This run uses the IHP SG13G2 PDK with a modified .lib file. The gates' delay, capacitance and power values were changed, so the results differ from those of the original IHP SG13G2. The other PDK files (.lef, .gds, wire RC) are unchanged.

$ cat src/rtl/risc_pkg.sv
// Shared constants for the risc_cpu memory subsystem.
//   AWIDTH / DWIDTH : program/data memory geometry (32 x 8)
//   IDLE/XFER/ACK   : mem_port_arbiter state encoding
//   CPU / HOST      : requester IDs, also the bit index into request vectors
package risc_pkg;

  localparam int unsigned AWIDTH = 5;
  localparam int unsigned DWIDTH = 8;

  localparam logic [1:0] IDLE = 2'd0;
  localparam logic [1:0] XFER = 2'd1;
  localparam logic [1:0] ACK  = 2'd2;

  localparam logic CPU  = 1'b0;
  localparam logic HOST = 1'b1;

endpackage

$ cat src/rtl/mem_port_arbiter_if.sv
// Bus bundle between the CPU port, the host/loader port, the single-port
// memory and mem_port_arbiter.
//   cpu_*   : CPU request/response (req, wr, addr, wdata / rdata, ack, stall)
//   host_*  : host request/response (req, wr, addr, wdata / rdata, ack), lock
//   mem_*   : memory side (addr, wr, wdata / rdata)
// Modports:
//   master : requesters and memory model (drive requests, memory read data)
//   slave  : the arbiter (drives responses and the memory strobes)
interface mem_port_arbiter_if #(
  parameter int unsigned AWIDTH = risc_pkg::AWIDTH,
  parameter int unsigned DWIDTH = risc_pkg::DWIDTH
);

  logic              cpu_req;
  logic              cpu_wr;
  logic [AWIDTH-1:0] cpu_addr;
  logic [DWIDTH-1:0] cpu_wdata;
  logic [DWIDTH-1:0] cpu_rdata;
  logic              cpu_ack;
  logic              cpu_stall;

  logic              host_req;
  logic              host_wr;
  logic [AWIDTH-1:0] host_addr;
  logic [DWIDTH-1:0] host_wdata;
  logic [DWIDTH-1:0] host_rdata;
  logic              host_ack;
  logic              host_lock;

  logic [AWIDTH-1:0] mem_addr;
  logic              mem_wr;
  logic [DWIDTH-1:0] mem_wdata;
  logic [DWIDTH-1:0] mem_rdata;

  modport master (
    output cpu_req, cpu_wr, cpu_addr, cpu_wdata,
    input  cpu_rdata, cpu_ack, cpu_stall,
    output host_req, host_wr, host_addr, host_wdata, host_lock,
    input  host_rdata, host_ack,
    input  mem_addr, mem_wr, mem_wdata,
    output mem_rdata
  );

  modport slave (
    input  cpu_req, cpu_wr, cpu_addr, cpu_wdata,
    output cpu_rdata, cpu_ack, cpu_stall,
    input  host_req, host_wr, host_addr, host_wdata, host_lock,
    output host_rdata, host_ack,
    output mem_addr, mem_wr, mem_wdata,
    input  mem_rdata
  );

endinterface

$ cat src/rtl/mem_port_arbiter_rr_pick2.sv
// Combinational two-way round-robin picker.
//   req[1:0]  : request vector indexed by requester ID (CPU=0, HOST=1)
//   last      : ID granted most recently
//   gnt_valid : at least one request present
//   gnt_id    : chosen ID; on a tie the requester that is not 'last'
module rr_pick2
  import risc_pkg::*;
(
  input  logic [1:0] req,
  input  logic       last,
  output logic       gnt_valid,
  output logic       gnt_id
);

  always_comb begin
    gnt_valid = |req;
    gnt_id    = CPU;
    if (&req) begin
      gnt_id = ~last;
    end else if (req[HOST]) begin
      gnt_id = HOST;
    end
  end

endmodule

$ cat src/rtl/mem_port_arbiter.sv
// Shares the single-port 32x8 program/data memory between the CPU datapath
// and the host/loader port. One access per IDLE -> XFER -> ACK sequence;
// ties are broken round-robin and host_lock keeps the CPU out of arbitration.
//   clk : system clock, rising edge
//   rst : asynchronous, active-low reset
//   bus : mem_port_arbiter_if.slave (CPU port, host port, memory port)
module mem_port_arbiter #(
  parameter int unsigned AWIDTH = risc_pkg::AWIDTH,
  parameter int unsigned DWIDTH = risc_pkg::DWIDTH
) (
  input  logic               clk,
  input  logic               rst,
  mem_port_arbiter_if.slave  bus
);

  import risc_pkg::*;

  logic [1:0]        state;
  logic              last_grant;
  logic              gnt_id;
  logic [AWIDTH-1:0] lat_addr;
  logic              lat_wr;
  logic [DWIDTH-1:0] lat_wdata;
  logic [DWIDTH-1:0] cpu_rdata_q;
  logic [DWIDTH-1:0] host_rdata_q;

  logic [1:0]        req;
  logic              pick_valid;
  logic              pick_id;

  always_comb begin
    req       = '0;
    req[CPU]  = bus.cpu_req & ~bus.host_lock;
    req[HOST] = bus.host_req;
  end

  rr_pick2 u_pick (
    .req       (req),
    .last      (last_grant),
    .gnt_valid (pick_valid),
    .gnt_id    (pick_id)
  );

  always_ff @(posedge clk or negedge rst) begin
    if (!rst) begin
      state        <= IDLE;
      last_grant   <= HOST;
      gnt_id       <= CPU;
      lat_addr     <= '0;
      lat_wr       <= 1'b0;
      lat_wdata    <= '0;
      cpu_rdata_q  <= '0;
      host_rdata_q <= '0;
    end else begin
      case (state)
        IDLE: begin
          if (pick_valid) begin
            gnt_id     <= pick_id;
            last_grant <= pick_id;
            if (pick_id == HOST) begin
              lat_addr  <= bus.host_addr;
              lat_wr    <= bus.host_wr;
              lat_wdata <= bus.host_wdata;
            end else begin
              lat_addr  <= bus.cpu_addr;
              lat_wr    <= bus.cpu_wr;
              lat_wdata <= bus.cpu_wdata;
            end
            state <= XFER;
          end
        end
        XFER: begin
          // Captured for writes too: returns the pre-write contents.
          if (gnt_id == HOST) begin
            host_rdata_q <= bus.mem_rdata;
          end else begin
            cpu_rdata_q <= bus.mem_rdata;
          end
          state <= ACK;
        end
        ACK:     state <= IDLE;
        default: state <= IDLE;
      endcase
    end
  end

  // Strobe and acks decode from state so an async reset drops them at once.
  assign bus.mem_addr   = lat_addr;
  assign bus.mem_wdata  = lat_wdata;
  assign bus.mem_wr     = (state == XFER) & lat_wr;

  assign bus.cpu_rdata  = cpu_rdata_q;
  assign bus.host_rdata = host_rdata_q;
  assign bus.cpu_ack    = (state == ACK) & (gnt_id == CPU);
  assign bus.host_ack   = (state == ACK) & (gnt_id == HOST);
  assign bus.cpu_stall  = bus.cpu_req & ~((gnt_id == CPU) & (state != IDLE));

endmodule

$ cat src/flat_wrapper.sv
// flat-port wrapper written by rule: the top's interface ports become plain ports
module mem_port_arbiter_flat import risc_pkg::*;
#(
  parameter int unsigned AWIDTH = risc_pkg::AWIDTH,
  parameter int unsigned DWIDTH = risc_pkg::DWIDTH
)
  (clk, rst, bus_cpu_req, bus_cpu_wr, bus_cpu_addr, bus_cpu_wdata, bus_cpu_rdata, bus_cpu_ack, bus_cpu_stall, bus_host_req, bus_host_wr, bus_host_addr, bus_host_wdata, bus_host_lock, bus_host_rdata, bus_host_ack, bus_mem_addr, bus_mem_wr, bus_mem_wdata, bus_mem_rdata);
  mem_port_arbiter_if #(.AWIDTH(AWIDTH), .DWIDTH(DWIDTH)) bus_i ();
  input  logic clk;
  input  logic rst;
  input wire logic [$bits(bus_i.cpu_req)-1:0] bus_cpu_req;
  input wire logic [$bits(bus_i.cpu_wr)-1:0] bus_cpu_wr;
  input wire logic [$bits(bus_i.cpu_addr)-1:0] bus_cpu_addr;
  input wire logic [$bits(bus_i.cpu_wdata)-1:0] bus_cpu_wdata;
  output wire logic [$bits(bus_i.cpu_rdata)-1:0] bus_cpu_rdata;
  output wire logic [$bits(bus_i.cpu_ack)-1:0] bus_cpu_ack;
  output wire logic [$bits(bus_i.cpu_stall)-1:0] bus_cpu_stall;
  input wire logic [$bits(bus_i.host_req)-1:0] bus_host_req;
  input wire logic [$bits(bus_i.host_wr)-1:0] bus_host_wr;
  input wire logic [$bits(bus_i.host_addr)-1:0] bus_host_addr;
  input wire logic [$bits(bus_i.host_wdata)-1:0] bus_host_wdata;
  input wire logic [$bits(bus_i.host_lock)-1:0] bus_host_lock;
  output wire logic [$bits(bus_i.host_rdata)-1:0] bus_host_rdata;
  output wire logic [$bits(bus_i.host_ack)-1:0] bus_host_ack;
  output wire logic [$bits(bus_i.mem_addr)-1:0] bus_mem_addr;
  output wire logic [$bits(bus_i.mem_wr)-1:0] bus_mem_wr;
  output wire logic [$bits(bus_i.mem_wdata)-1:0] bus_mem_wdata;
  input wire logic [$bits(bus_i.mem_rdata)-1:0] bus_mem_rdata;
  assign bus_i.cpu_req = bus_cpu_req;
  assign bus_i.cpu_wr = bus_cpu_wr;
  assign bus_i.cpu_addr = bus_cpu_addr;
  assign bus_i.cpu_wdata = bus_cpu_wdata;
  assign bus_cpu_rdata = bus_i.cpu_rdata;
  assign bus_cpu_ack = bus_i.cpu_ack;
  assign bus_cpu_stall = bus_i.cpu_stall;
  assign bus_i.host_req = bus_host_req;
  assign bus_i.host_wr = bus_host_wr;
  assign bus_i.host_addr = bus_host_addr;
  assign bus_i.host_wdata = bus_host_wdata;
  assign bus_i.host_lock = bus_host_lock;
  assign bus_host_rdata = bus_i.host_rdata;
  assign bus_host_ack = bus_i.host_ack;
  assign bus_mem_addr = bus_i.mem_addr;
  assign bus_mem_wr = bus_i.mem_wr;
  assign bus_mem_wdata = bus_i.mem_wdata;
  assign bus_i.mem_rdata = bus_mem_rdata;
  mem_port_arbiter #(.AWIDTH(AWIDTH), .DWIDTH(DWIDTH)) u_core (.clk(clk), .rst(rst), .bus(bus_i));
endmodule
$ cat config.mk
export PLATFORM = ihp-sg13g2
export DESIGN_NAME = mem_port_arbiter_flat
export DESIGN_NICKNAME = d
export VERILOG_FILES = /design/src/rtl/risc_pkg.sv /design/src/rtl/mem_port_arbiter_if.sv /design/src/rtl/mem_port_arbiter_rr_pick2.sv /design/src/rtl/mem_port_arbiter.sv /design/src/flat_wrapper.sv
export SDC_FILE = /design/constraint.sdc
export NUM_CORES = 1
export LEC_CHECK = 0
export ABC_AREA = 0
export BUFFER_PORTS_ARGS = -buffer_cell sg13g2_buf_2
export CAP_MARGIN = 20
export CORE_MARGIN = 20
export CORE_UTILIZATION = 47
export DETAILED_ROUTE_END_ITERATION = 8
export HOLD_SLACK_MARGIN = 0.1
export LIB_FILES = /design/modified/sg13g2_stdcell_typ_1p20V_25C.lib
export PLACE_DENSITY = 0.9
export SYNTH_ARGS = -nofsm -noshare
export SYNTH_HDL_FRONTEND = slang
export SYNTH_SLANG_ARGS = --single-unit
$ cat constraint.sdc
create_clock -name clk -period 0.8 [get_ports clk]
set_input_delay 0.12 -clock clk [delete_from_list [all_inputs] [get_ports clk]]
set_output_delay 0.12 -clock clk [all_outputs]
set_load 0.05 [all_outputs]
$ cat ihp-sg13g2_excerpts/config.mk
# From ihp-sg13g2/config.mk (excerpt)
# The design's config.mk overrides what is set with ?=.
export DONT_USE_CELLS += \
sg13g2_lgcp_1 \
sg13g2_sighold \
sg13g2_slgcp_1 \
sg13g2_dfrbp_2
export MIN_ROUTING_LAYER    ?= Metal2
export MAX_ROUTING_LAYER    ?= Metal5
$ cat ihp-sg13g2_excerpts/tech.lef
# From ihp-sg13g2/lef/sg13g2_tech.lef (excerpt)
LAYER Metal1
  TYPE ROUTING ;
  DIRECTION HORIZONTAL ;
  PITCH 0.42 ;
  WIDTH 0.16 ;
END Metal1
LAYER Metal2
  TYPE ROUTING ;
  DIRECTION VERTICAL ;
  PITCH 0.48 ;
  WIDTH 0.20 ;
END Metal2
LAYER Metal3
  TYPE ROUTING ;
  DIRECTION HORIZONTAL ;
  PITCH 0.42 ;
  WIDTH 0.20 ;
END Metal3
LAYER Metal4
  TYPE ROUTING ;
  DIRECTION VERTICAL ;
  PITCH 0.48 ;
  WIDTH 0.20 ;
END Metal4
LAYER Metal5
  TYPE ROUTING ;
  DIRECTION HORIZONTAL ;
  PITCH 0.42 ;
  WIDTH 0.20 ;
END Metal5
# From ihp-sg13g2/lef/sg13g2_stdcell.lef (excerpt)
SITE CoreSite
  CLASS CORE ;
  SIZE 0.48 BY 3.78 ;
END CoreSite
$ cat ihp-sg13g2_excerpts/setRC.tcl
# From ihp-sg13g2/setRC.tcl (excerpt)
# kohm/um and pF/um, for estimates until the routed wires are extracted.
set_layer_rc -layer Metal2 -resistance 2.53519E-03 -capacitance 1.69121E-04
set_layer_rc -layer Metal3 -resistance 1.54329E-03 -capacitance 1.82832E-04
set_layer_rc -layer Metal4 -resistance 6.31424E-04 -capacitance 1.66454E-04
set_layer_rc -layer Metal5 -resistance 6.84051E-04 -capacitance 8.57431E-05
set_wire_rc -signal -resistance 2.07259E-03 -capacitance 1.73072E-04
set_wire_rc -clock -resistance 2.48603E-03 -capacitance 1.44812E-04
$ cat ihp-sg13g2_excerpts/modified/cells.lib
/* Modified .lib (not the original IHP SG13G2 values) */
/* Excerpt of the modified library that the flow read. Cells: for some kinds of gate, the type with
   the most instances after synthesis of the first run. Some cells of the worst setup path after
   layout of the first run are included. Some of that path's arcs have their delay table, with only
   the index points near the path's slews and loads. Further tables are examples, with their first
   few index points only. Everything else is left out. */
/* /design/modified/sg13g2_stdcell_typ_1p20V_25C.lib (modified) */
library (sg13g2_stdcell_typ_1p20V_25C) {
  delay_model : table_lookup;
  capacitive_load_unit (1,pf);
  leakage_power_unit : "1pW";
  time_unit : "1ns";
  voltage_unit : "1V";
  nom_voltage : 1.2;
  power_lut_template (POWER_7x7ds1) {
    variable_1 : input_transition_time;
    variable_2 : total_output_net_capacitance;
  }
  lu_table_template (TIMING_DELAY_7x7ds1) {
    variable_1 : input_net_transition;
    variable_2 : total_output_net_capacitance;
  }
  power_lut_template (passive_POWER_7x1ds1) {
    variable_1 : input_transition_time;
  }
  cell (sg13g2_a22oi_1) {
    area : 10.8486;
    cell_leakage_power : 99.9828;
    pin (Y) {
      direction : "output";
      function : "!((A1*A2)+(B1*B2))";
      timing () {
        related_pin : "A1";
        timing_sense : negative_unate;
        timing_type : combinational;
        cell_rise (TIMING_DELAY_7x7ds1) {
          index_1 ("0.0186, 0.0966");
          index_2 ("0.001, 0.0234, 0.039");
          values ( \
            "0.0324452, 0.11133, 0.165445", \
            "0.0492168, 0.131314, 0.185652" \
          );
        }
      }
    }
    pin (A1) {
      direction : "input";
      capacitance : 0.00450023;
    }
    pin (A2) {
      direction : "input";
      capacitance : 0.00448875;
    }
    pin (B1) {
      direction : "input";
      capacitance : 0.00440491;
    }
    pin (B2) {
      direction : "input";
      capacitance : 0.00437232;
    }
  }
  cell (sg13g2_and2_1) {
    area : 9.072;
    cell_leakage_power : 143.114;
    pin (X) {
      direction : "output";
      function : "(A*B)";
    }
    pin (A) {
      direction : "input";
      capacitance : 0.00284767;
    }
    pin (B) {
      direction : "input";
      capacitance : 0.00284045;
    }
  }
  cell (sg13g2_and3_2) {
    area : 12.7008;
    pin (X) {
      direction : "output";
      function : "(A*B*C)";
      timing () {
        related_pin : "C";
        timing_sense : positive_unate;
        timing_type : combinational;
        cell_rise (TIMING_DELAY_7x7ds1) {
          index_1 ("0.0186, 0.0966");
          index_2 ("0.001, 0.0468, 0.078");
          values ( \
            "0.101259, 0.173276, 0.209876", \
            "0.125577, 0.197818, 0.234712" \
          );
        }
      }
    }
    pin (A) {
      direction : "input";
      capacitance : 0.002861;
    }
    pin (B) {
      direction : "input";
      capacitance : 0.00282684;
    }
    pin (C) {
      direction : "input";
      capacitance : 0.00283118;
    }
  }
  cell (sg13g2_buf_2) {
    area : 9.072;
    cell_leakage_power : 143.421;
    pin (X) {
      direction : "output";
      function : "A";
      timing () {
        related_pin : "A";
        timing_sense : positive_unate;
        timing_type : combinational;
        cell_fall (TIMING_DELAY_7x7ds1) {
          index_1 ("0.0186, 0.0966");
          index_2 ("0.001, 0.0468");
          values ( \
            "0.0482277, 0.0968287", \
            "0.0768897, 0.126518" \
          );
        }
      }
    }
    pin (A) {
      direction : "input";
      capacitance : 0.00358839;
    }
  }
  cell (sg13g2_dfrbpq_1) {
    area : 48.9888;
    cell_leakage_power : 423.728;
    pin (Q) {
      direction : "output";
      function : "IQ";
      timing () {
        related_pin : "CLK";
        timing_sense : non_unate;
        timing_type : rising_edge;
        cell_rise (TIMING_DELAY_7x7ds1) {
          index_1 ("0.0186, 0.0966");
          index_2 ("0.001, 0.0234, 0.039");
          values ( \
            "0.142244, 0.201616, 0.241034", \
            "0.176434, 0.236329, 0.275852" \
          );
        }
      }
    }
    pin (CLK) {
      direction : "input";
      capacitance : 0.00351749;
      internal_power () {
        rise_power (passive_POWER_7x1ds1) {
          index_1 ("0.0186, 0.0966, 0.174");
          values ( \
            "0.00695948, 0.00671611, 0.00673275" \
          );
        }
      }
    }
    pin (D) {
      direction : "input";
      capacitance : 0.00180292;
    }
    pin (RESET_B) {
      direction : "input";
      capacitance : 0.00646006;
    }
    ff (IQ,IQN) {
      clear : "RESET_B'";
      clocked_on : "CLK";
      next_state : "D";
    }
  }
  cell (sg13g2_inv_1) {
    area : 5.4432;
    cell_leakage_power : 40.9521;
    pin (Y) {
      direction : "output";
      function : "!(A)";
      timing () {
        related_pin : "A";
        timing_sense : negative_unate;
        timing_type : combinational;
        cell_rise (TIMING_DELAY_7x7ds1) {
          index_1 ("0.0186, 0.0966, 0.174");
          index_2 ("0.001, 0.0234, 0.039");
          values ( \
            "0.0106936, 0.0441464, 0.0666312", \
            "0.0207134, 0.0662371, 0.0896178", \
            "0.0257188, 0.0837356, 0.109843" \
          );
        }
      }
    }
    pin (A) {
      direction : "input";
      capacitance : 0.00321154;
    }
  }
  cell (sg13g2_mux2_1) {
    area : 18.144;
    cell_leakage_power : 270.973;
    pin (X) {
      direction : "output";
      function : "(!S*A0)+(S*A1)";
      timing () {
        related_pin : "A0";
        timing_sense : positive_unate;
        timing_type : combinational;
        cell_rise (TIMING_DELAY_7x7ds1) {
          index_1 ("0.0186, 0.0966");
          index_2 ("0.001, 0.0234, 0.039");
          values ( \
            "0.0730967, 0.138437, 0.179507", \
            "0.105955, 0.171603, 0.212762" \
          );
        }
      }
      internal_power () {
        related_pin : "S";
        rise_power (POWER_7x7ds1) {
          index_1 ("0.0186, 0.0966, 0.174");
          index_2 ("0.001, 0.0234, 0.039");
          values ( \
            "0.00635374, 0.00662016, 0.00663941", \
            "0.0062898, 0.00654271, 0.00658359", \
            "0.00626796, 0.00647131, 0.00651443" \
          );
        }
      }
    }
    pin (A0) {
      direction : "input";
      capacitance : 0.00330885;
    }
    pin (A1) {
      direction : "input";
      capacitance : 0.00343269;
    }
    pin (S) {
      direction : "input";
      capacitance : 0.00600987;
    }
  }
  cell (sg13g2_nand2_1) {
    area : 7.2576;
    cell_leakage_power : 42.2477;
    pin (Y) {
      direction : "output";
      function : "!(A*B)";
      timing () {
        related_pin : "B";
        timing_sense : negative_unate;
        timing_type : combinational;
        cell_fall (TIMING_DELAY_7x7ds1) {
          index_1 ("0.0186, 0.0966");
          index_2 ("0.001, 0.0234, 0.039");
          values ( \
            "0.0217378, 0.0794685, 0.118953", \
            "0.0370105, 0.102337, 0.142307" \
          );
        }
      }
      internal_power () {
        related_pin : "B";
        rise_power (POWER_7x7ds1) {
          index_1 ("0.0186, 0.0966");
          index_2 ("0.001, 0.0234");
          values ( \
            "0.00101662, 0.00109351", \
            "0.000937114, 0.00102257" \
          );
        }
      }
    }
    pin (A) {
      direction : "input";
      capacitance : 0.00303023;
    }
    pin (B) {
      direction : "input";
      capacitance : 0.00312703;
    }
  }
  cell (sg13g2_nand3_1) {
    area : 9.072;
    pin (Y) {
      direction : "output";
      function : "!(A*B*C)";
      timing () {
        related_pin : "B";
        timing_sense : negative_unate;
        timing_type : combinational;
        cell_rise (TIMING_DELAY_7x7ds1) {
          index_1 ("0.0186, 0.0966");
          index_2 ("0.001, 0.0234, 0.039");
          values ( \
            "0.0183131, 0.0577191, 0.0845816", \
            "0.0353691, 0.0845823, 0.11217" \
          );
        }
      }
    }
    pin (A) {
      direction : "input";
      capacitance : 0.00302376;
    }
    pin (B) {
      direction : "input";
      capacitance : 0.00315996;
    }
    pin (C) {
      direction : "input";
      capacitance : 0.00312813;
    }
  }
  cell (sg13g2_nor2b_2) {
    area : 12.7008;
    pin (Y) {
      direction : "output";
      function : "!(A+!B_N)";
      timing () {
        related_pin : "A";
        timing_sense : negative_unate;
        timing_type : combinational;
        cell_rise (TIMING_DELAY_7x7ds1) {
          index_1 ("0.0186, 0.0966");
          index_2 ("0.001, 0.0468, 0.078");
          values ( \
            "0.0199692, 0.108497, 0.16711", \
            "0.0333484, 0.131458, 0.190162" \
          );
        }
      }
    }
    pin (A) {
      direction : "input";
      capacitance : 0.00544478;
    }
    pin (B_N) {
      direction : "input";
      capacitance : 0.00257325;
    }
  }
  cell (sg13g2_nor3_1) {
    area : 9.072;
    cell_leakage_power : 88.4282;
    pin (Y) {
      direction : "output";
      function : "!(A+B+C)";
    }
    pin (A) {
      direction : "input";
      capacitance : 0.00289054;
    }
    pin (B) {
      direction : "input";
      capacitance : 0.00290137;
    }
    pin (C) {
      direction : "input";
      capacitance : 0.00278281;
    }
  }
  cell (sg13g2_o21ai_1) {
    area : 9.072;
    cell_leakage_power : 126.64;
    pin (Y) {
      direction : "output";
      function : "!((A1+A2)*B1)";
      timing () {
        related_pin : "A1";
        timing_sense : negative_unate;
        timing_type : combinational;
        cell_rise (TIMING_DELAY_7x7ds1) {
          index_1 ("0.0186, 0.0966, 0.174");
          index_2 ("0.001, 0.0234");
          values ( \
            "0.0568153, 0.190083", \
            "0.0810461, 0.217627", \
            "0.0968014, 0.2412" \
          );
        }
      }
    }
    pin (A1) {
      direction : "input";
      capacitance : 0.00367499;
    }
    pin (A2) {
      direction : "input";
      capacitance : 0.00364125;
    }
    pin (B1) {
      direction : "input";
      capacitance : 0.0034985;
    }
  }
}
# results with the modified .lib
==> Word level (Yosys, flattened, before mapping) <==
Cells that the tools add are included.
W data, S select, Z words.
{ "classes": {"n_eq_ne": 3, "mux": 7, "bitwise_logic": 10, "n_reduce_logical": 7} }
{ "op_table": {"columns": ["operator", "n"], "rows": [
  ["$mux W8", 1],
  ["$reduce_and A2 Y1", 4],
  ["$and A1 B1 Y1", 6],
  ["$mux W5", 1],
  ["$not A1 Y1", 4],
  ["$pmux W2 S2", 1],
  ["$mux W1", 3],
  ["$eq A2 B1 Y1 const B", 1],
  ["$eq A2 B2 Y1 const B", 1],
  ["$logic_not A2 Y1", 1],
  ["$mux W2", 1],
  ["$ne A2 B1 Y1 const B", 1],
  ["$reduce_bool A2 Y1", 1],
  ["$reduce_or A2 Y1", 1]
]} }
{ "word_totals": {"register_bits": 34, "in_bits": 41, "output_inout_bits": 33, "wordCells": 35} }

==> Longest topological paths before layout <==
Gate-level depths: netlist of the first run.
{ "depth": {"ltp_word": 5, "depth_mapped": 6, "ltp_nobuf": 4} }

==> Modules after synthesis <==
From an unflattened synthesis of the first run, not the netlist that was laid out.
{ "unflattened": {"cells_unflattened": 104, "area_unflattened_um2": 2808.7} }
{ "modules_own_cells": {"columns": ["module", "instances", "cells_per_inst", "area_per_inst_um2", "seq_area_each_um2"], "rows": [
  ["mem_port_arbiter", 1, 101, 2785.1, 1665.6],
  ["rr_pick2", 1, 3, 23.6, 0.0]
]} }

==> Least setup slack after synthesis of the first run <==
No wires, ideal clock.
{ "synth_path": {"path_type": "reg-to-reg", "start": "register u_core.state[0]", "end": "register u_core.cpu_rdata_q[0] (netlist: u_core.bus.cpu_rdata[0])", "t_arrival_ps": 597, "path_slack_ps": 91, "path_stages_with_launch": 5, "synth_period_minus_slack_ps": 709, "cell_sequence": "dfrbpq_1 nor2b_1 and2_1 buf_2 mux2_1"} }
{ "synth_via": {"elab_chain_len": 2} }
{ "synth_rtl": {"columns": ["item", "line", "text"], "rows": [
  ["start: declaration", "mem_port_arbiter.sv:18", "logic [1:0] state;"],
  ["start signal: assignment", "mem_port_arbiter.sv:46", "state <= IDLE;"],
  ["start signal: assignment", "mem_port_arbiter.sv:69", "state <= XFER;"],
  ["start signal: assignment", "mem_port_arbiter.sv:79", "state <= ACK;"],
  ["$eq A2 B1 Y1", "mem_port_arbiter.sv:55", "case (state)"],
  ["$reduce_and A2 Y1 (no source line)", null, null],
  ["end signal: assignment", "mem_port_arbiter.sv:77", "cpu_rdata_q <= bus.mem_rdata;"],
  ["end: declaration", "mem_port_arbiter.sv:24", "logic [DWIDTH-1:0] cpu_rdata_q;"]
]} }
Every way passes these cells.
A chain may end at the register's enable or synchronous reset.

==> Worst setup path after layout of the first run <==
{ "layout_path": {"start": "input port bus_host_lock", "end": "register u_core.lat_wdata[7] (netlist: u_core.bus.mem_wdata[7])"} }
{ "layout_via": {"elab_chain_len": 5, "word_cells_on_any_way": 7, "cone_classes": "mux: 2; bitwise: 2; reduce/logical: 3"} }
{ "layout_rtl": {"columns": ["item", "line", "text"], "rows": [
  ["start: declaration", "flat_wrapper.sv:22", "input wire logic [$bits(bus_i.host_lock)-1:0] bus_host_lock;"],
  ["$not A1 Y1 *", "mem_port_arbiter.sv:33", "req[CPU] = bus.cpu_req & ~bus.host_lock;"],
  ["$and A1 B1 Y1 *", "mem_port_arbiter.sv:33", null],
  ["$reduce_and A2 Y1", "mem_port_arbiter_rr_pick2.sv:18", "if (&req) begin"],
  ["$mux W1", "mem_port_arbiter_rr_pick2.sv:18", null],
  ["$mux W8", "mem_port_arbiter.sv:60", "if (pick_id == HOST) begin"],
  ["end signal: assignment", "mem_port_arbiter.sv:63", "lat_wdata <= bus.host_wdata;"],
  ["end signal: assignment", "mem_port_arbiter.sv:67", "lat_wdata <= bus.cpu_wdata;"],
  ["end: declaration", "mem_port_arbiter.sv:23", "logic [DWIDTH-1:0] lat_wdata;"]
]} }
Every way passes the cells marked *; elsewhere a longest branch is shown, timed or not.

==> The excerpt's cells in the synthesized netlist of the first run <==
{ "synth_cell_usage": {"columns": ["cell", "n", "total_area_um2"], "rows": [
  ["dfrbpq_1", 34, 1665.6],
  ["nand2_1", 31, 225.0],
  ["nand3_1", 29, 263.1],
  ["mux2_1", 16, 290.3],
  ["buf_2", 6, 54.4],
  ["inv_1", 6, 32.7],
  ["and2_1", 3, 27.2],
  ["o21ai_1", 3, 27.2],
  ["nor3_1", 2, 18.1],
  ["nor2b_2", 1, 12.7],
  ["a22oi_1", 1, 10.8],
  ["other types (4)", 4, 36.3],
  ["total", 136, 2663.5]
]} }

==> Cell delays on the worst setup path of the routed design of the first run <==
Extracted parasitics: loads include the wires, and delays are computed at the effective capacitance, not at the whole load.
{ "layout_launch": {"path_type": "input-to-reg", "input_arrival_ns": 0.1200} }
{ "layout_arcs": {"columns": ["cell", "arc", "edges", "input_wire_delay_ns", "input_slew_ns", "load_cap_pF", "cell_delay_ns"], "rows": [
  ["dlygate4sd3_1", "A->X", "fall->fall", 0.0001, 0.0002, 0.0072, 0.2925],
  ["buf_2", "A->X", "fall->fall", 0.0001, 0.0383, 0.0065, 0.0613],
  ["nor2b_2", "A->Y", "fall->rise", 0.0001, 0.0188, 0.0232, 0.0629],
  ["and3_2", "C->X", "rise->rise", 0.0003, 0.0715, 0.0237, 0.1533],
  ["buf_2", "A->X", "rise->rise", 0.0002, 0.0587, 0.0265, 0.0903],
  ["nand2_1", "B->Y", "rise->fall", 0.0006, 0.0507, 0.0088, 0.0493],
  ["nand3_1", "B->Y", "fall->rise", 0.0001, 0.0387, 0.0020, 0.0246]
]} }
{ "layout_path_end": {"t_arrival_ns": 0.8557, "required_ns": 0.8773, "path_slack_ns": 0.0217} }

# results with the modified .lib
==> metrics.yaml, run 1 <==
timing:
  drv_fanout: 0
  finalClockSkew_ps: 2.417
  hold_viol: 0
  min_period_over_period_pct: 97.29
  max_freq_ghz: 1.285
  timing.final.crit_period_ps: 778.3
  timing.setup.tns_ps: 0
  relSlewSlack_pct: 93.10
  final_max_slew_viol_count: 0
  finalSetupViolCount: 0
  whs_ps: 117.3
  worst_pin_slew_ps: 172.9
layout:
  design_area_um2: 4121
  synthToLayoutAreaGrowth_pct: 54.70
  layout-drive-gt1-share_pct: 39.16
  fin_nets: 300
  diodes: 0
  post-route-util_pct: 76.62
pwr:
  leakage_nw: 101.5
  power.share.sequential_pct: 39.6
  power_w: 0.006351
  clkPwrFrac_pct: 13.9
  powerDensity_nw_per_um2: 1541
  p_comb_share_pct: 46.5
  p_int_w: 0.003399
  ir_worst_vdd_uv: 14190
  switching_share_pct: 46.48
  p_sw_w: 0.002952
setup_path:
  worst-setup-path-type: "input port to flop"
  cp-endpoint: "u_core.bus.mem_wdata[7]$_DFFE_PN0P_"
  crit_arrival_ps: 860
  critical_path.max_fanout: 5
  r2r_cells: 4
  critPathCaptureType: "flop"
  reg2reg_slack_ps: 90
  r2r_end: "u_core.bus.cpu_rdata[2]$_DFFE_PN0P_"
  startpoint_type: "input port"
  reg2reg_from: "u_core.state[0]$_DFFE_PN0P_"
  required_ps: 880
  startpoint: "bus_host_lock"
grt:
  grt_start_max_net_pins: 9
  track_usage_pct: 7.746
  grt_pass1_vias: 1528
  grt_pass1_wl_um: 11100
  gr-total-overflow: 0
  antenna_found_initial: 0
run_status:
  status: "completed"
yosys:
  syn_avg_cell_area_um2: 19.58
  seq_area_frac_synth_pct: 62.53
  synth_top_area_share_pct: 62.53
  ys_seq_elements: 34
  syn_inst: 136
  syn-num-nets: 177
  yosysTopAreaCell: "dfrbpq_1"
  synth_area_leaders: "dfrbpq_1 63%, mux2_1 11%, nand3_1 9.9%"
  yosys_warnings: 1
  synthesis.area_um2: 2664
  synth.distinct_cells: 15
routing:
  vias_per_cell: 5.563
  dr.pass1.iters: 4
  drtIter0Drc: 97
  wire_per_inst_um: 29.17
  route.detailed.drc: 0
  vias: 1463
  final_antenna_net_count: 0
  totalWireLength_um: 7673
die:
  io_pins: 74
  dieArea_um2: 13290
  num_rows: 19
  core-area_um2: 5378
  fp.dieW_um: 115.3
  die_h_um: 115.3
  tapCellCount: 0
  start_util_pct: 49.53
clocking:
  cts_tree: "done"
  clockRootBuffer: "buf_4"
  cts.htree.levels: 3
  path_clk_slew_ps: 30
  cts_num_sinks: 34
  clockBufferDepth: 2
  numCtsBuffers: 9
  worstSkewPairLatency_ps: 180
min_path:
  hp-class: "input port to flop"
  min-delay-start: "bus_mem_rdata[7]"
placed_design:
  port_buffers: 73
  place_hpwl_um: 4925
  gp_congestion: 0.5984
  placed_area_um2: 3435
run:
  drv_cap: 0
## routing by layer
metal | vias to the layer above | GRT usage, % | wire length [um]
Metal2 | 683 | 19.89 | 3992
Metal4 | 0 | 0.1062 | 199
Metal3 | 46 | 12.02 | 3482
Metal5 | - | 0 | 0
Metal1 | 734 | - | -
## cells by family (layout without fill, tap and decap cells)
| logic type | Yosys count | after routing | share of synthesized area (%) |
|---|---|---|---|
| DFF | 34 | 34 | 62.53 |
| AOI/OAI and AO/OA | 4 | 4 | 1.429 |
| muxes | 16 | 16 | 10.90 |
| and+or+nand+nor | 69 | 69 | 21.59 |
| buffers and inverters | 13 | 140 | 3.542 |
## final cells by class
class	instances	area [um^2]
multi-input combinational	89	914.5
sequential	34	1666
clock buffer	15	185.1
timing repair buffer	119	1323
fill	200	1257
inverter	6	32.66
## worst min-delay path by stage
stage / slack [ps] / depth (start not counted) / endpoint
detailed placement: 240 / 2 / u_core.bus.mem_addr[3]$_DFFE_PN0P_
floorplan: 210 / 0 / u_core.bus.cpu_rdata[0]$_DFFE_PN0P_
CTS: 110 / 2 / u_core.bus.cpu_rdata[7]$_DFFE_PN0P_
finish: 120 / 2 / u_core.bus.host_rdata[7]$_DFFE_PN0P_
global placement: 240 / 2 / u_core.bus.mem_wdata[1]$_DFFE_PN0P_
global route: 110 / 2 / u_core.bus.host_rdata[7]$_DFFE_PN0P_
## critical path, stage by stage
cell           delay, ps
dlygate4sd3_1        290
buf_2                 60
nor2b_2               60
and3_2               150
buf_2                 90
nand2_1               50
nand3_1               20
## synthesized netlist by cell type, drive strengths merged
cell type / n
dfrbpq: 34
nand2: 31
nand3: 29
mux2: 16
buf: 7
inv: 6
and2: 3
o21ai: 3
nor2b: 2
nor3: 2
a22oi: 1
and3: 1
nor2: 1
## flip-flops by register name, indices dropped and copies added, names as in the netlist
name / count
u_core.bus.mem_wdata: 8
u_core.state: 2
u_core.gnt_id: 1
u_core.lat_wr: 1
u_core.bus.cpu_rdata: 8
u_core.last_grant: 1
u_core.bus.host_rdata: 8
u_core.bus.mem_addr: 5
## cell usage in the layout, fill, tap and decap left out, drive strengths merged
master	instances
nor2b	2
mux2	16
and3	1
nand2	31
dfrbpq	34
and2	3
o21ai	3
a22oi	1
nor2	1
nand3	29
buf	105
nor3	2
dlygate4sd3	29
inv	6
## power groups by stage
stage	registers [W]	logic (W)	clock network, W
after floorplan	0.00357	0.000838	0
after global placement	0.00249	0.00277	0
after detailed placement	0.00250	0.00282	0
after CTS	0.00250	0.00289	0.000899
after global routing	0.00257	0.00312	0.000960
final	0.00251	0.00295	0.000884
## through the flow
stage          cells  worst slack, ps
2_1_floorplan    136            91.44
3_3_place_gp     218            74.72
3_5_place_dp     218            64.11
4_1_cts          262            5.026
5_1_grt          263           -17.88
6_report         263            21.66
## timing repair
item / in CTS / in global routing
setup buffers: 0 / 1
endpoints found under the hold margin: 15 / 0
hold buffers: 29 / 0
resized for setup: 0 / 7
endpoints found under the setup margin: 0 / 14
(Power assumes the default switching activity.)
==> run 2: changes to the inputs <==
--- a/config.mk
+++ b/config.mk
@@ -8,7 +8,7 @@
 export ABC_AREA = 0
 export BUFFER_PORTS_ARGS = -buffer_cell sg13g2_buf_2
 export CAP_MARGIN = 20
-export CORE_MARGIN = 20
+export CORE_MARGIN = 30
 export CORE_UTILIZATION = 47
 export DETAILED_ROUTE_END_ITERATION = 8
 export HOLD_SLACK_MARGIN = 0.1
# results with the modified .lib
==> run 2 against run 1 <==
Compared with the run above:
- clock skew hardly changed
- combinational power is 1% higher
- clock-buffer cell count unchanged
- first-iteration DRC count decreased by 27%
- worst setup slack worse by 2.4 ps
- global-route usage down 1.7 points
- non-clock buffer count fell by 1
- register-to-register slack barely moved
- via count decreased by 0.75%
- total power up 0.57%
- critical path type unchanged
- largest power group unchanged
==> metrics.yaml, run 2 (synthesized netlist as in run 1, its figures left out) <==
run_status:
  status: "completed"  # unchanged
placed_design:
  port_buffers: 73  # unchanged
  dp_slack_ps: 56.97  # was 64.11 ps
  gp_congestion: 0.5791  # was 0.5984
  place_hpwl_um: 5812  # was 4925 um
  dp.cells: 218  # unchanged
timing:
  final_max_slew_viol_count: 0  # unchanged
  finalSetupViolCount: 0  # unchanged
  min_period_over_period_pct: 97.60  # was 97.29%
  max_freq_ghz: 1.281  # was 1.285 GHz
  drv_fanout: 0  # unchanged
  finalClockSkew_ps: 2.133  # was 2.417 ps
  timing.final.crit_period_ps: 780.8  # was 778.3 ps
  whs_ps: 113.4  # was 117.3 ps
  fin_ws_ps: 19.23  # was 21.66 ps
  hold_viol: 0  # unchanged
  rsz0062_at_grt: "false"
  worst_pin_slew_ps: 187.8  # was 172.9 ps
  relSlewSlack_pct: 92.51  # was 93.10%
die:
  fp.dieW_um: 135.3  # was 115.3 um
  io_pins: 74  # unchanged
  tapCellCount: 0  # unchanged
  die_h_um: 135.3  # was 115.3 um
  core-area_um2: 5378  # unchanged
  dieArea_um2: 18300  # was 13290 um^2
  num_rows: 19  # unchanged
  start_util_pct: 49.53  # unchanged
routing:
  vias: 1452  # was 1463
  route.detailed.drc: 0  # unchanged
  wl_metal2_um: 3690  # was 3992 um
  wire_per_inst_um: 30.87  # was 29.17 um
  totalWireLength_um: 8087  # was 7673 um
  final_antenna_net_count: 0  # unchanged
  wl_metal3_um: 4019  # was 3482 um
  dr_wl_metal4_um: 376  # was 199 um
  vias_per_cell: 5.542  # was 5.563
  dr.pass1.iters: 4  # unchanged
  drtIter0Drc: 71  # was 97
pwr:
  powerDensity_nw_per_um2: 1558  # was 1541 nW/um^2
  ir_worst_vdd_uv: 8802  # was 14190 uV
  leakage_nw: 102.8  # was 101.5 nW
setup_path:
  required_ps: 880  # about the same
  critPathCaptureType: "flop"  # unchanged
  r2r_end: "u_core.bus.mem_addr[3]$_DFFE_PN0P_"  # was u_core.bus.cpu_rdata[2]$_DFFE_PN0P_
  r2r_cells: 5  # was 4
  startpoint_type: "input port"  # unchanged
  reg2reg_slack_ps: 90  # about the same
  crit_arrival_ps: 860  # about the same
  critical_path.max_fanout: 6  # was 5
  worst-setup-path-type: "input port to flop"  # unchanged
  reg2reg_from: "u_core.state[1]$_DFFE_PN0P_"  # was u_core.state[0]$_DFFE_PN0P_
layout:
  fin_nets: 299  # was 300
  layout-drive-gt1-share_pct: 39.31  # was 39.16%
  synthToLayoutAreaGrowth_pct: 53.88  # was 54.70%
  layout_commonest_cell: "buf_2"  # unchanged
  n_fill_cell: 200  # unchanged
  diodes: 0  # unchanged
  finalNonFillerCells: 262  # was 263
  mostFrequentLayoutCells: "82 x buf_2, 31 x dfrbpq_1, 30 x nand2_1"  # was 84 x buf_2, 34 x dfrbpq_1, 30 x nand2_1
grt:
  grt_pass1_vias: 1573  # was 1528
  track_usage_pct: 6.081  # was 7.746%
  grt_pass1_wl_um: 11540  # was 11100 um
  gr-total-overflow: 0  # unchanged
  grt_start_max_net_pins: 9  # unchanged
  antenna_found_initial: 0  # unchanged
min_path:
  holdPathEnd: "u_core.bus.cpu_rdata[1]$_DFFE_PN0P_"  # was u_core.bus.host_rdata[7]$_DFFE_PN0P_
  min-delay-start: "bus_mem_rdata[1]"  # was bus_mem_rdata[7]
  hp-class: "input port to flop"  # unchanged
  holdPathStages: 2  # unchanged
clocking:
  clockRootBuffer: "buf_4"  # unchanged
  clockBufferDepth: 2  # unchanged
  cts_num_sinks: 34  # unchanged
  numCtsBuffers: 9  # unchanged
  cts.htree.levels: 3  # unchanged
  cts_tree: "done"  # unchanged
  postCtsSetupRepairBufs: 0  # unchanged
  worstSkewPairLatency_ps: 180  # about the same
  path_clk_slew_ps: 30  # about the same
run:
  drv_cap: 0  # unchanged
## run 2: worst max-delay path, cell delays in order
cell and delay (ps):
dlygate4sd3_1 290, buf_2 60, nor2b_2 60, and3_2 150, buf_2 100, nand2_1 50
nand3_1 30
## run 2: through the flow
stage | setup TNS (ps) | area [um^2] | utilization, % | power [W]
3_5_place_dp | 0 | 3406 | 63.33 | 0.005376
5_1_grt | 0 | 4099 | 76.21 | 0.006737
6_report | 0 | 4099 | 76.21 | 0.006386
3_3_place_gp | 0 | 3406 | 63.33 | 0.005303
2_1_floorplan | 0 | 2664 | - | 0.004412
4_1_cts | -6.945 | 4064 | 75.57 | 0.006354
## run 2: what timing repair did
| item | 4_1_cts | 5_1_grt |
|---|---|---|
| hold buffers | 29 | 0 |
| endpoints found under the hold margin | 15 | 0 |
| resized for setup | 0 | 11 |
| endpoints found under the setup margin | 1 | 15 |
## run 2: routing by layer
metal | track usage, % | vias up | share of wire [%]
Metal1 | - | 742 | -
Metal2 | 13.46 | 656 | 46
Metal3 | 10.84 | 54 | 50
Metal4 | 0.3043 | 0 | 4.6
Metal5 | 0 | - | 0
## run 2: where the power goes
part           internal (W)  switching [W]
sequential          0.00218       0.000330
combinational      0.000822        0.00217
clock              0.000406       0.000479
## run 2: how the worst max path moves through the flow
stage / start / endpoint / slack (ps) / cells past startpoint
after floorplan: u_core.state[0]$_DFFE_PN0P_ / u_core.bus.cpu_rdata[0]$_DFFE_PN0P_ / 90 / 4
after global placement: u_core.state[0]$_DFFE_PN0P_ / u_core.lat_wr$_DFFE_PN0P_ / 90 / 5
after detailed placement: u_core.state[0]$_DFFE_PN0P_ / u_core.lat_wr$_DFFE_PN0P_ / 60 / 5
after CTS: u_core.state[1]$_DFFE_PN0P_ / bus_cpu_stall / -7 / 4
after global routing: bus_host_lock / u_core.bus.mem_addr[3]$_DFFE_PN0P_ / 4 / 7
final: bus_host_lock / u_core.lat_wr$_DFFE_PN0P_ / 20 / 7
## run 2: final cells by class
cell class / instances / area, um^2 / share of cell area, %
inverter: 6 / 32.66 / 0.7968
multi-input combinational: 89 / 914.5 / 22.31
timing repair buffer: 118 / 1295 / 31.61
sequential: 34 / 1671 / 40.77
clock buffer: 15 / 185.1 / 4.515
==> run 3: changes to the inputs <==
--- a/config.mk
+++ b/config.mk
@@ -7,8 +7,6 @@
 export LEC_CHECK = 0
 export ABC_AREA = 0
 export BUFFER_PORTS_ARGS = -buffer_cell sg13g2_buf_2
-export CAP_MARGIN = 20
-export CORE_MARGIN = 30
 export CORE_UTILIZATION = 47
 export DETAILED_ROUTE_END_ITERATION = 8
 export HOLD_SLACK_MARGIN = 0.1
# results with the modified .lib
==> run 3 against run 2 <==
Compared with the run above:
- critical path depth unchanged
- worst setup slack got worse by 6.4 ps
- clock-buffer cell count unchanged
- sequential power about the same
- first-iteration DRC count increased by 4.2%
- fmax decreased by 0.82%
- clock skew increased by 2.1 ps
- non-clock buffer count increased by 3
- combinational power about the same
- critical path type unchanged
==> metrics.yaml, run 3 (synthesized netlist as in run 1, its figures left out) <==
timing:
  relSlewSlack_pct: 90.71  # was 92.51%
  finalClockSkew_ps: 4.262  # was 2.133 ps
  timing.final.crit_period_ps: 787.2  # was 780.8 ps
  hold_viol: 0  # unchanged
  final_max_slew_viol_count: 0  # unchanged
  timing.setup.tns_ps: 0  # unchanged
  whs_ps: 119.1  # was 113.4 ps
  drv_fanout: 0  # unchanged
  fin_ws_ps: 12.79  # was 19.23 ps
  finalSetupViolCount: 0  # unchanged
  min_period_over_period_pct: 98.40  # was 97.60%
  worst_pin_slew_ps: 233.0  # was 187.8 ps
  rsz0062_at_grt: "false"  # unchanged
  max_freq_ghz: 1.270  # was 1.281 GHz
pwr:
  clkPwrFrac_pct: 14.0  # was 13.9%
  p_comb_share_pct: 46.6  # was 46.8%
  leakage_nw: 100.8  # was 102.8 nW
  p_sw_w: 0.002960  # was 0.002979 W
  switching_share_pct: 46.48  # was 46.64%
  power.share.sequential_pct: 39.4  # was 39.3%
  p_int_w: 0.003409  # was 0.003407 W
  powerDensity_nw_per_um2: 1541  # was 1558 nW/um^2
  ir_worst_vdd_uv: 14120  # was 8802 uV
grt:
  track_usage_pct: 8.552  # was 6.081%
  antenna_found_initial: 0  # unchanged
  grt_start_max_net_pins: 9  # unchanged
  grt_pass1_wl_um: 11120  # was 11540 um
  grt_pass1_vias: 1563  # was 1573
  gr-total-overflow: 0  # unchanged
die:
  start_util_pct: 49.53  # unchanged
  die_h_um: 110.3  # was 135.3 um
  fp.dieW_um: 110.3  # was 135.3 um
  tapCellCount: 0  # unchanged
  core-area_um2: 5378  # unchanged
  dieArea_um2: 12160  # was 18300 um^2
  io_pins: 74  # unchanged
  num_rows: 19  # unchanged
clocking:
  path_clk_slew_ps: 30  # about the same
  cts_tree: "done"  # unchanged
  cts_num_sinks: 34  # unchanged
  worstSkewPairLatency_ps: 180  # about the same
  numCtsBuffers: 9  # unchanged
  clockBufferDepth: 2  # unchanged
  cts.htree.levels: 3  # unchanged
  clockRootBuffer: "buf_4"  # unchanged
routing:
  wl_metal2_um: 3755  # was 3690 um
  highest_layer: "Metal4"  # unchanged
  route.detailed.drc: 0  # unchanged
  dr_wl_metal4_um: 275  # was 376 um
  wl_metal3_um: 3394  # was 4019 um
  vias_per_cell: 5.694  # was 5.542
  vias: 1509  # was 1452
  dr.pass1.iters: 4  # unchanged
  wire_per_inst_um: 28.02  # was 30.87 um
  final_antenna_net_count: 0  # unchanged
  totalWireLength_um: 7424  # was 8087 um
  drtIter0Drc: 74  # was 71
setup_path:
  path_common_cell: "buf_2"  # unchanged
  required_ps: 870  # was 880 ps
  critPathCaptureType: "flop"  # unchanged
  path_cells: "dlygate4sd3_1 -> buf_2 -> nor2b_2 -> and3_2 -> buf_2 -> nand2_1 -> nand3_1"  # unchanged
  startpoint_type: "input port"  # unchanged
  slowest_delay_ps: 290  # about the same
  critical_path.max_fanout: 5  # was 6
  critPathTopFamily: "buffers and inverters"  # unchanged
  worst-setup-path-type: "input port to flop"  # unchanged
  slowest_stage: "dlygate4sd3_1"  # unchanged
  crit_arrival_ps: 860  # about the same
  path_buf_inv: 3  # unchanged
placed_design:
  gp_congestion: 0.5708  # was 0.5791
  dp_slack_ps: 55.42  # was 56.97 ps
  place_hpwl_um: 4868  # was 5812 um
  port_buffers: 73  # unchanged
layout:
  mostFrequentLayoutCells: "83 x buf_2, 33 x dfrbpq_1, 31 x nand2_1"  # was 82 x buf_2, 31 x dfrbpq_1, 30 x nand2_1
  diodes: 0  # unchanged
  post-route-util_pct: 76.86  # was 76.21%
  fin_nets: 302  # was 299
  layout-drive-gt1-share_pct: 38.11  # was 39.31%
  layout_commonest_cell: "buf_2"  # unchanged
  synthToLayoutAreaGrowth_pct: 55.18  # was 53.88%
min_path:
  hp-class: "input port to flop"  # unchanged
run:
  drv_cap: 0  # unchanged
run_status:
  status: "completed"  # unchanged
-- run 3: path summary, 6_finish.rpt --
path / from / end / slack (ps) / cells past startpoint
setup / recovery: bus_host_lock / u_core.bus.mem_addr[0]$_DFFE_PN0P_ / 10 / 7
hold / removal: bus_mem_rdata[2] / u_core.bus.cpu_rdata[2]$_DFFE_PN0P_ / 120 / 2
setup reg to reg: u_core.state[1]$_DFFE_PN0P_ / u_core.bus.mem_wdata[6]$_DFFE_PN0P_ / 20 / 5
hold reg to reg: u_core.bus.mem_addr[1]$_DFFE_PN0P_ / u_core.bus.mem_addr[1]$_DFFE_PN0P_ / 250 / 2
max in group asynchronous: rst / u_core.bus.mem_wdata[6]$_DFFE_PN0P_ / 430 / 2
min in group asynchronous: rst / u_core.bus.mem_wdata[3]$_DFFE_PN0P_ / 160 / 2
-- run 3: final cells by class --
type / instances / area, um^2
inverters: 6 / 32.66
flip-flops and latches: 34 / 1667
fillers: 199 / 1245
repair buffers: 121 / 1337
clock buffers: 15 / 185.1
multi-input cells: 89 / 910.8
-- run 3: layer usage --
metal | up-vias | GRT usage (%)
Metal1 | 737 | -
Metal2 | 721 | 21.14
Metal3 | 51 | 13.70
Metal4 | 0 | 0.3563
Metal5 | - | 0
-- run 3: what timing repair did --
action | CTS | global route
resized for setup | 2 | 6
endpoints found under the hold margin | 15 | 0
setup endpoints to repair | 2 | 12
setup buffers | 0 | 2
hold buffers | 29 | 0
pin swaps | 0 | 1
-- run 3: power groups by stage --
stage | combinational (W) | sequential [W] | clock [W]
floorplan | 0.000838 | 0.00357 | 0
global placement | 0.00276 | 0.00249 | 0
detailed placement | 0.00281 | 0.00251 | 0
CTS | 0.00289 | 0.00250 | 0.000909
global route | 0.00313 | 0.00258 | 0.000991
finish | 0.00297 | 0.00251 | 0.000891
-- run 3: stage by stage --
step / std cells / power [W] / instance area (um^2)
after floorplan: 136 / 0.004412 / 2664
after global placement: 219 / 0.005247 / 3429
after detailed placement: 219 / 0.005318 / 3429
after CTS: 263 / 0.006308 / 4095
after global routing: 265 / 0.006697 / 4133
final: 265 / 0.006369 / 4133
